[config.mk]
export PLATFORM = ihp-sg13g2
export DESIGN_NAME = oled_text_arbiter
export DESIGN_NICKNAME = d
export VERILOG_FILES = /design/src/rtl/oled_text_arbiter.sv
export SDC_FILE = /design/constraint.sdc
export NUM_CORES = 1
export LEC_CHECK = 0
export ABC_AREA = 1
export BUFFER_PORTS_ARGS = -buffer_cell sg13g2_buf_4
export CORE_UTILIZATION = 61
export DETAILED_ROUTE_END_ITERATION = 10
export PLACE_DENSITY = 0.87
export SKIP_CTS_REPAIR_TIMING = 1
export SLEW_MARGIN = 20
export SYNTH_ARGS = -nofsm -noshare
export SYNTH_HDL_FRONTEND = slang
export SYNTH_SLANG_ARGS = --single-unit
[constraint.sdc]
create_clock -name clock -period 3.9 [get_ports clock]
set_input_delay 0.585 -clock clock [delete_from_list [all_inputs] [get_ports clock]]
set_output_delay 0.585 -clock clock [all_outputs]
set_load 0.03 [all_outputs]
[src/rtl/oled_text_arbiter.sv]
// Two-requester, message-atomic, round-robin arbiter in front of the oledControl
// character port, with a stall watchdog that aborts and flushes a stuck message.
module oled_text_arbiter #(
   parameter int TIMEOUT_CYC = 2_000_000,
   parameter int TW          = 21
) (
   input  logic       clock,
   input  logic       reset,
   input  logic       req0_valid,
   input  logic [7:0] req0_data,
   input  logic       req0_last,
   output logic       req0_ready,
   input  logic       req1_valid,
   input  logic [7:0] req1_data,
   input  logic       req1_last,
   output logic       req1_ready,
   output logic [7:0] sendData,
   output logic       sendDataValid,
   input  logic       sendDone,
   output logic [1:0] grant,
   output logic       busy,
   output logic       msg_done,
   output logic       timeout_err,
   input  logic       err_clear
);

   typedef enum logic [1:0] {IDLE, WAIT_LOW, SEND, FLUSH} state_t;

   localparam logic          WD_ON   = (TIMEOUT_CYC != 0);
   localparam logic [TW-1:0] WD_LAST = (TIMEOUT_CYC == 0) ? '0 : TW'(TIMEOUT_CYC - 1);

   state_t        state_reg;
   logic          ptr_reg;
   logic [1:0]    grant_reg;
   logic [7:0]    send_data_reg;
   logic          send_valid_reg;
   logic [1:0]    ready_reg;
   logic          msg_done_reg;
   logic          timeout_err_reg;
   logic          busy_reg;
   logic          last_reg;
   logic [TW-1:0] wd_reg;

   // Granted requester's stream, selected by the one-hot grant.
   logic       g_valid;
   logic [7:0] g_data;
   logic       g_last;
   logic       g_ready;

   always_comb begin
      g_valid = grant_reg[1] ? req1_valid : req0_valid;
      g_data  = grant_reg[1] ? req1_data  : req0_data;
      g_last  = grant_reg[1] ? req1_last  : req0_last;
      g_ready = grant_reg[1] ? ready_reg[1] : ready_reg[0];
   end

   always_ff @(posedge clock or posedge reset) begin
      if (reset) begin
         state_reg       <= IDLE;
         ptr_reg         <= 1'b0;
         grant_reg       <= 2'b00;
         send_data_reg   <= 8'h00;
         send_valid_reg  <= 1'b0;
         ready_reg       <= 2'b00;
         msg_done_reg    <= 1'b0;
         timeout_err_reg <= 1'b0;
         busy_reg        <= 1'b0;
         last_reg        <= 1'b0;
         wd_reg          <= '0;
      end else begin
         ready_reg    <= 2'b00;
         msg_done_reg <= 1'b0;
         // A timeout raised below in the same cycle overrides this clear.
         if (err_clear)
            timeout_err_reg <= 1'b0;

         case (state_reg)
            IDLE: begin
               if (req0_valid || req1_valid) begin
                  if (ptr_reg ? req1_valid : !req0_valid)
                     grant_reg <= 2'b10;
                  else
                     grant_reg <= 2'b01;
                  busy_reg  <= 1'b1;
                  state_reg <= WAIT_LOW;
               end
            end

            WAIT_LOW: begin
               if (!sendDone && g_valid) begin
                  send_data_reg  <= g_data;
                  send_valid_reg <= 1'b1;
                  last_reg       <= g_last;
                  wd_reg         <= '0;
                  state_reg      <= SEND;
               end
            end

            SEND: begin
               if (sendDone) begin
                  send_valid_reg <= 1'b0;
                  ready_reg      <= grant_reg;
                  if (last_reg) begin
                     msg_done_reg <= 1'b1;
                     ptr_reg      <= !grant_reg[1];
                     grant_reg    <= 2'b00;
                     busy_reg     <= 1'b0;
                     state_reg    <= IDLE;
                  end else begin
                     state_reg <= WAIT_LOW;
                  end
               end else if (WD_ON && wd_reg == WD_LAST) begin
                  // Abort: the in-flight byte is discarded and the rest flushed.
                  send_valid_reg  <= 1'b0;
                  timeout_err_reg <= 1'b1;
                  ready_reg       <= grant_reg;
                  if (last_reg) begin
                     ptr_reg   <= !grant_reg[1];
                     grant_reg <= 2'b00;
                     busy_reg  <= 1'b0;
                     state_reg <= IDLE;
                  end else begin
                     state_reg <= FLUSH;
                  end
               end else if (wd_reg != '1) begin
                  wd_reg <= wd_reg + 1'b1;
               end
            end

            FLUSH: begin
               // The cycle after a ready pulse is skipped so the requester can advance.
               if (g_valid && !g_ready) begin
                  ready_reg <= grant_reg;
                  if (g_last) begin
                     ptr_reg   <= !grant_reg[1];
                     grant_reg <= 2'b00;
                     busy_reg  <= 1'b0;
                     state_reg <= IDLE;
                  end
               end
            end

            default: state_reg <= IDLE;
         endcase
      end
   end

   assign req0_ready    = ready_reg[0];
   assign req1_ready    = ready_reg[1];
   assign sendData      = send_data_reg;
   assign sendDataValid = send_valid_reg;
   assign grant         = grant_reg;
   assign busy          = busy_reg;
   assign msg_done      = msg_done_reg;
   assign timeout_err   = timeout_err_reg;

endmodule

==> results.txt, run 1 <==
status = complete, no violations
WL final = 7374 um
final worst-path setup slack = 1674 ps
DRT iter0 DRCs = 111
most frequent cell after synthesis = nand2_1
fin nets = 390
H-tree levels = 3
Syn Std Cell Area = 4177 um^2
diode count = 0
pins over their fanout limit = 0
Commonest cells post-synth = nand2_1, dfrbpq_1, nor2_1
slew margin rel. = 87.69%
number of warnings issued by yosys = 1
Synth area leaders = dfrbpq_1, nand2_1, nand3_1
Cell Pwr Density = 276.5 nW/um^2
Initial Util = 64.10%
final worst path period need = 2226 ps
insertion delay to the later sink of the worst-skew pair = 230 ps
Core ar. = 6516 um^2
Die X = 117.7 um
Largest register FFs = 21
Final Hold Viols = 0
WP data required = 4020 ps
DP HPWL = 5933 um
Die ar. = 13860 um^2
largest net degree at the start of global routing = 9
crit-path cells = nand2_2 > nor3_2 > nand4_1 > nor3_2 > nand4_1 > nor3_2 > nand3_1 > nand2_1 > nand3_1 > nand2_2 > buf_1 > buf_1 > nand2_1 > nand2_1
CTS Root Cell = buf_4
Setup-failing EPs final = 0
average cell area after synthesis = 13.61 um^2
pre-CTS WS = 1704 ps
reg2reg start = wd_reg[1]
row count = 21
Hold Crit Class = reg2reg
initial antenna violation count = 0
critical path's largest stage delay = 270 ps
Startpoint Class = register
Avg WL per Cell = 19.88 um
share of layout cells above drive strength 1 = 14.29%
Hold Crit Start = sendData[1]
TNS Setup = 0 ps
Yosys reg bits = 41
Syn Inst Count = 307
IO Port Bufs = 39
Initial DRT Pass Iterations = 4
Overall Global Routing Usage = 7.918%
TritonCTS clock tree = done
critical path class = reg2reg
vias in the first global route = 2144
Worst-path clk slew = 50 ps
RSZ-0062 raised after global routing = no
Yosys top cell by area = dfrbpq_1
tap cell count = 0
drt drc = 0
MaxCap Viol Count = 0
clock skew = 4.484 ps
TritonCTS Sinks = 41
first-pass GRT wire length = 12510 um
Max Root-Sink Buffers = 2
Final ANT Viol Nets = 0
fin crit share = 57.08%
crit path DAT = 2340 ps
register area share after synthesis = 48.09%
Worst Path Max Fanout = 8
Reg2Reg Depth = 14
number of fill cells in the layout = 312
Worst-Margin Slew = 308.8 ps
CP max stage cell = nor3_2
number of top-level pins = 40
Reg area = 2009 um^2
leakage power = 124.6 nW
synth unique cells = 21
vias per cell = 5.690
Yosys top cell area share = 48.09%
Via Count = 2111
Fmax = 449.2 MHz
Congestion Overflow GR = 0
peak supply drop = 2.669 mV
Final Max Slew Viols = 0
footprint of the multi-input gates = 1882 um^2
area grow syn2layout = 18.29%
RePlAce Congestion = 0.5525
hold depth = 2
beginning of the critical path = wd_reg[1]
Chip Height = 117.7 um
synthesized net count = 331
Num CTS Buffers = 9
Pwr Total = 1.366 mW
main flop type after synthesis = dfrbpq_1
CP endpoint kind = register
metrics by stage:
stage	instances	instance area [um^2]	hold WS (ps)	util, %
6_report	371	4941	292.6	75.83
3_5_place_dp	355	4772	284.6	73.24
3_3_place_gp	355	4772	279.2	73.24
2_1_floorplan	307	4177	264.8	-
5_1_grt	371	4941	316.7	75.83
4_1_cts	371	4941	297.6	75.83
layout make-up:
cell class / instances / share of cell area, %
flip-flops and latches: 41 / 40.65
multi-input cells: 224 / 38.08
repair buffers: 60 / 14.54
inverters: 30 / 3.305
clock buffers: 9 / 2.644
clock inverters: 7 / 0.7712
worst max-delay path, delay by kind of cell (launching register included):
| family | cells | cell delay (ps) |
|---|---|---|
| DFF | 1 | 210 |
| and+or+nand+nor | 12 | 1590 |
| buffers and inverters | 2 | 310 |
report_power, final:
group,switching [mW],internal [mW]
Clock,0.0960,0.0900
Sequential,0.0435,0.694
Combinational,0.285,0.158
layer usage:
metal,wire length (um),GRT usage [%],vias up
Metal5,0,0,-
Metal3,3280,12.52,48
Metal1,-,-,1158
Metal4,207,0,0
Metal2,3887,20.10,905
cells by family (layout without fill, tap and decap cells):
kind of cell / after synthesis / count (layout) / share of synthesized area (%)
AOI/OAI and AO/OA: 31 / 31 / 6.820
DFF: 41 / 41 / 48.09
and+or+nand+nor: 193 / 193 / 38.23
buffers and inverters: 42 / 106 / 6.864
path summary, 6_finish.rpt:
kind                          endpoint  slack (ps)
max                         wd_reg[17]        1670
min                        sendData[1]         290
max reg2reg                 wd_reg[17]        1670
min reg2reg                sendData[1]         290
max in group asynchronous   wd_reg[12]        2630
min in group asynchronous  sendData[0]         710
placed cells by master (no fill, tap or decap), types with 11 or more instances in the layout:
| cell | n |
|---|---|
| nand2_1 | 81 |
| buf_4 | 48 |
| dfrbpq_1 | 41 |
| inv_1 | 37 |
| nor2_1 | 31 |
| nand3_1 | 30 |
| o21ai_1 | 26 |
| buf_1 | 21 |
| nor3_1 | 18 |
| nand2b_1 | 11 |
(Power assumes the default switching activity.)
==> run 2: changes to the inputs <==
--- a/config.mk
+++ b/config.mk
@@ -7,9 +7,9 @@
 export LEC_CHECK = 0
 export ABC_AREA = 1
 export BUFFER_PORTS_ARGS = -buffer_cell sg13g2_buf_4
-export CORE_UTILIZATION = 61
+export CORE_UTILIZATION = 57
 export DETAILED_ROUTE_END_ITERATION = 10
-export PLACE_DENSITY = 0.87
+export PLACE_DENSITY = 0.82
 export SKIP_CTS_REPAIR_TIMING = 1
 export SLEW_MARGIN = 20
 export SYNTH_ARGS = -nofsm -noshare
==> constraint.sdc (replaced) <==
create_clock -name clock -period 2.1 [get_ports clock]
set_input_delay 0.315 -clock clock [delete_from_list [all_inputs] [get_ports clock]]
set_output_delay 0.315 -clock clock [all_outputs]
set_load 0.03 [all_outputs]
==> run 2 against run 1 <==
  * Worst setup slack lost 1600 ps
  * Register-to-register slack lost 1600 ps
  * Die area grew 4.9%
  * Sequential share of layout area shrank 0.59 points
  * Combinational power grew 89%
  * Critical path depth shrank 1
  * Count of clock-buffer cells in the layout is the same
  * Clock power grew 85%
  * First-iteration DRC count shrank 1.8%
  * Worst hold slack gained 2.4 ps
==> results.txt, run 2 (synthesis results as in run 1) <==
Worst-path clk slew = 40 ps
hold slack final = 295.0 ps
DRT iter0 DRCs = 109
share of layout cells above drive strength 1 = 15.30%
Metal2 wire length = 4019 um
largest net degree at the start of global routing = 9
Fmax = 505.1 MHz
RePlAce Congestion = 0.5404
CP endpoint kind = register
commonest cells after routing, fill and taps aside = nand2_1, buf_4, dfrbpq_1
hold depth = 2
CTS Root Cell = buf_4
Cell Pwr Density = 509.3 nW/um^2
Largest register FFs = 21
Die ar. = 14540 um^2
Max Root-Sink Buffers = 2
WL final = 7441 um
vias in the first global route = 2125
Chip Height = 120.6 um
first-pass GRT wire length = 12180 um
Overall Global Routing Usage = 7.437%
Worst Path Max Fanout = 7
Startpoint Class = register
vias per cell = 5.686
WL Metal4 = 169 um
Pwr Total = 2.553 mW
diode count = 0
insertion delay to the later sink of the worst-skew pair = 230 ps
Die X = 120.6 um
drt drc = 0
WP data required = 2210 ps
WL Metal3 = 3252 um
crit path DAT = 2090 ps
status = complete, no violations
fin crit share = 94.27%
Setup-failing EPs final = 0
most common cell after layout, fill and taps aside = nand2_1
critical path class = reg2reg
slew margin rel. = 87.58%
initial antenna violation count = 0
TritonCTS Sinks = 41
pre-CTS WS = 54.84 ps
Final Max Slew Viols = 0
pins over their fanout limit = 0
clock skew = 5.154 ps
TritonCTS clock tree = done
row count = 22
peak supply drop = 8.487 mV
Hold Crit Class = reg2reg
Via Count = 2155
Final ANT Viol Nets = 0
Initial Util = 59.12%
MaxCap Viol Count = 0
Worst-Margin Slew = 311.3 ps
IO Port Bufs = 39
Initial DRT Pass Iterations = 4
worst reg2reg setup slack = 120 ps
H-tree levels = 3
tap cell count = 0
Final Hold Viols = 0
Reg2Reg Depth = 13
Avg WL per Cell = 19.63 um
Congestion Overflow GR = 0
area grow syn2layout = 20.03%
Num CTS Buffers = 9
fin nets = 398
final worst-path setup slack = 120.3 ps
leakage power = 154.5 nW
DP HPWL = 5892 um
Core ar. = 7065 um^2
final worst path period need = 1980 ps
number of top-level pins = 40
==> run 2: changes by cell type in the layout (fill, tap and decap cells not counted), sizes merged <==
cell,previous run,this run
buf,69,77
==> run 2: area by class of cell <==
class                   count  area (um^2)
fillers                   358         2052
flip-flops and latches     41         2009
multi-input cells         224         1882
repair buffers             68        791.1
inverters                  30        163.3
clock buffers               9        130.6
clock inverters             7        38.10
==> run 2: report_power, final <==
group,internal [mW],switching [mW],total [mW]
logic,0.305,0.532,0.837
clock network,0.167,0.177,0.345
registers,1.29,0.0837,1.37
==> run 2: path summary, 6_finish.rpt <==
path,endpoint,start
setup / recovery,wd_reg[16],wd_reg[0]
hold reg to reg,sendDataValid,sendDataValid
min in group asynchronous,wd_reg[10],reset
setup reg to reg,wd_reg[16],wd_reg[0]
hold / removal,sendDataValid,sendDataValid
max in group asynchronous,wd_reg[16],reset
==> run 2: worst max-delay path: stages, from the launching register on <==
cell      delay, ps
dfrbpq_1        220
nand2_2          80
nor3_2          150
nand4_1         240
nor3_2          140
nand4_1         170
nor3_2          110
nand3_1         110
nand2_1          90
nand3_1         140
buf_2           150
buf_1           150
nand3_1          70
nand2_1          50
==> run 2: through the flow <==
stage	cell area (um^2)	cells	utilization [%]	setup TNS (ps)
6_report	5013	379	70.96	0
5_1_grt	5013	379	70.96	-7.353
2_1_floorplan	4177	307	-	0
3_3_place_gp	4786	357	67.75	0
3_5_place_dp	4786	357	67.75	0
4_1_cts	4955	373	70.13	0
==> run 2: layer usage <==
layer	up-vias	track usage, %	part of all wire, %
Metal3	36	11.62	44
Metal1	1165	-	-
Metal2	954	18.98	54
Metal4	0	0	2.3
Metal5	-	0	0
==> run 3: changes to the inputs <==
--- a/config.mk
+++ b/config.mk
@@ -9,7 +9,7 @@
 export BUFFER_PORTS_ARGS = -buffer_cell sg13g2_buf_4
 export CORE_UTILIZATION = 57
 export DETAILED_ROUTE_END_ITERATION = 10
-export PLACE_DENSITY = 0.82
+export PLACE_DENSITY = 0.91
 export SKIP_CTS_REPAIR_TIMING = 1
 export SLEW_MARGIN = 20
 export SYNTH_ARGS = -nofsm -noshare
==> constraint.sdc (replaced) <==
create_clock -name clock -period 2.1 [get_ports clock]
set_input_delay 0.105 -clock clock [delete_from_list [all_inputs] [get_ports clock]]
set_output_delay 0.105 -clock clock [all_outputs]
set_load 0.03 [all_outputs]
==> run 3 against run 2 <==
  * Sequential cell count unchanged
  * Worst setup slack better by 70 ps
  * Sequential share of layout area hardly changed
  * Clock skew rose by 1.4 ps
  * Routed wire length grew 1.4%
  * Sequential power barely moved
  * Global-route usage rose by 0.10 points
  * Critical endpoint is now wd_reg[14]
  * Largest cell class unchanged
  * Highest routed layer unchanged
==> results.txt, run 3 (synthesis results as in run 1) <==
area grow syn2layout = 20.07%
WL final = 7546 um
cell internal pwr = 1.784 mW
Max Root-Sink Buffers = 2
fin nets = 399
Die X = 120.6 um
Cell Count, Final, Fillers Out = 380
number of top-level pins = 40
worst reg2reg setup slack = 190 ps
initial antenna violation count = 0
peak supply drop = 5.968 mV
H-tree levels = 3
TritonCTS Sinks = 41
Worst-Margin Slew = 231.8 ps
crit-path cells = nand2_2 > nor3_2 > nand4_1 > nor3_2 > nand4_1 > nor3_2 > nand3_1 > nand2_1 > nand3_1 > buf_2 > buf_2 > nand3_1 > nand2_1
dpl cells = 356
Comb pwr share = 33.6%
Reg power frac = 53.0%
Worst Path Max Fanout = 8
Avg WL per Cell = 19.86 um
Startpoint Class = register
pins over their fanout limit = 0
status = complete, no violations
commonest cells after routing, fill and taps aside = nand2_1, buf_4, dfrbpq_1
RSZ-0062 raised after global routing = no
leakage power = 155.3 nW
TritonCTS clock tree = done
Final ANT Viol Nets = 0
TNS Setup = 0 ps
worst r2r dst = wd_reg[14]
Final Max Slew Viols = 0
Initial Util = 59.12%
Die ar. = 14540 um^2
DP HPWL = 5904 um
Largest register FFs = 21
finished layout cell area = 5015 um^2
Setup crit end = wd_reg[14]
Via Count = 2200
critical path's largest stage delay = 220 ps
final worst-path setup slack = 190.8 ps
final core occ = 70.98%
Fmax = 523.8 MHz
Num CTS Buffers = 9
insertion delay to the later sink of the worst-skew pair = 230 ps
Core ar. = 7065 um^2
Final Hold Viols = 0
Clock power frac = 13.3%
MaxCap Viol Count = 0
RePlAce Congestion = 0.5422
CTS Root Cell = buf_4
Congestion Overflow GR = 0
tap cell count = 0
first-pass GRT wire length = 12270 um
Sw Pwr = 0.8000 mW
critical path class = reg2reg
reg2reg start = wd_reg[0]
IO Port Bufs = 39
crit path DAT = 2020 ps
WP data required = 2210 ps
Reg2Reg Depth = 13
hold slack final = 83.86 ps
most common cell after layout, fill and taps aside = nand2_1
vias per cell = 5.789
share of layout cells above drive strength 1 = 15.26%
row count = 22
Cell Pwr Density = 515.3 nW/um^2
Chip Height = 120.6 um
sw frac = 30.95%
Worst-path clk slew = 40 ps
largest net degree at the start of global routing = 9
CP endpoint kind = register
CP max stage cell = dfrbpq_1
drt drc = 0
beginning of the critical path = wd_reg[0]
pre-CTS WS = 151.1 ps
Overall Global Routing Usage = 7.537%
placed cell areas = 4779 um^2
fin crit share = 90.91%
Hold Crit Class = in2reg
slew margin rel. = 90.75%
final worst path period need = 1909 ps
clock skew = 6.531 ps
vias in the first global route = 2076
Initial DRT Pass Iterations = 4
diode count = 0
Setup-failing EPs final = 0
Pwr Total = 2.584 mW
DRT iter0 DRCs = 154
[run 3: cell types whose count changed in the layout (fill, tap and decap cells not counted)]
cell   previous run  this run
buf_1            24        25
buf_2             4         5
buf_4            49        48
[run 3: layer usage]
metal | routed length, um | share of wire (%) | global-route usage, %
Metal5 | 0 | 0 | 0
Metal4 | 378 | 5.0 | 0.1970
Metal3 | 3130 | 41 | 11.14
Metal2 | 4037 | 53 | 19.86
[run 3: area by class of cell]
type                    instances  area [um^2]
fillers                       346         2050
flip-flops and latches         41         2009
multi-input cells             224         1882
repair buffers                 69        792.9
inverters                      30        163.3
clock buffers                   9        130.6
clock inverters                 7        38.10
[run 3: worst min path at each step]
stage                     startpoint          end  cells after the start
after floorplan            err_clear  timeout_err                      2
after global placement    wd_reg[19]   wd_reg[19]                      2
after detailed placement  wd_reg[19]   wd_reg[19]                      2
after CTS                  err_clear  timeout_err                      3
after global routing       err_clear  timeout_err                      3
final                      err_clear  timeout_err                      3
[run 3: critical path, delay by kind of cell, from the launching register on]
kind          cells  cell delay [ps]
flops             1              220
buf+inv           2              240
simple gates     11             1330
[run 3: power by group through the flow]
| stage | combinational (mW) | clock [mW] | sequential [mW] |
|---|---|---|---|
| final | 0.869 | 0.345 | 1.37 |
| after global routing | 0.949 | 0.391 | 1.38 |
| after CTS | 0.825 | 0.356 | 1.37 |
| after detailed placement | 0.820 | 0 | 1.39 |
| after global placement | 0.789 | 0 | 1.38 |
| after floorplan | 0.489 | 0 | 1.46 |
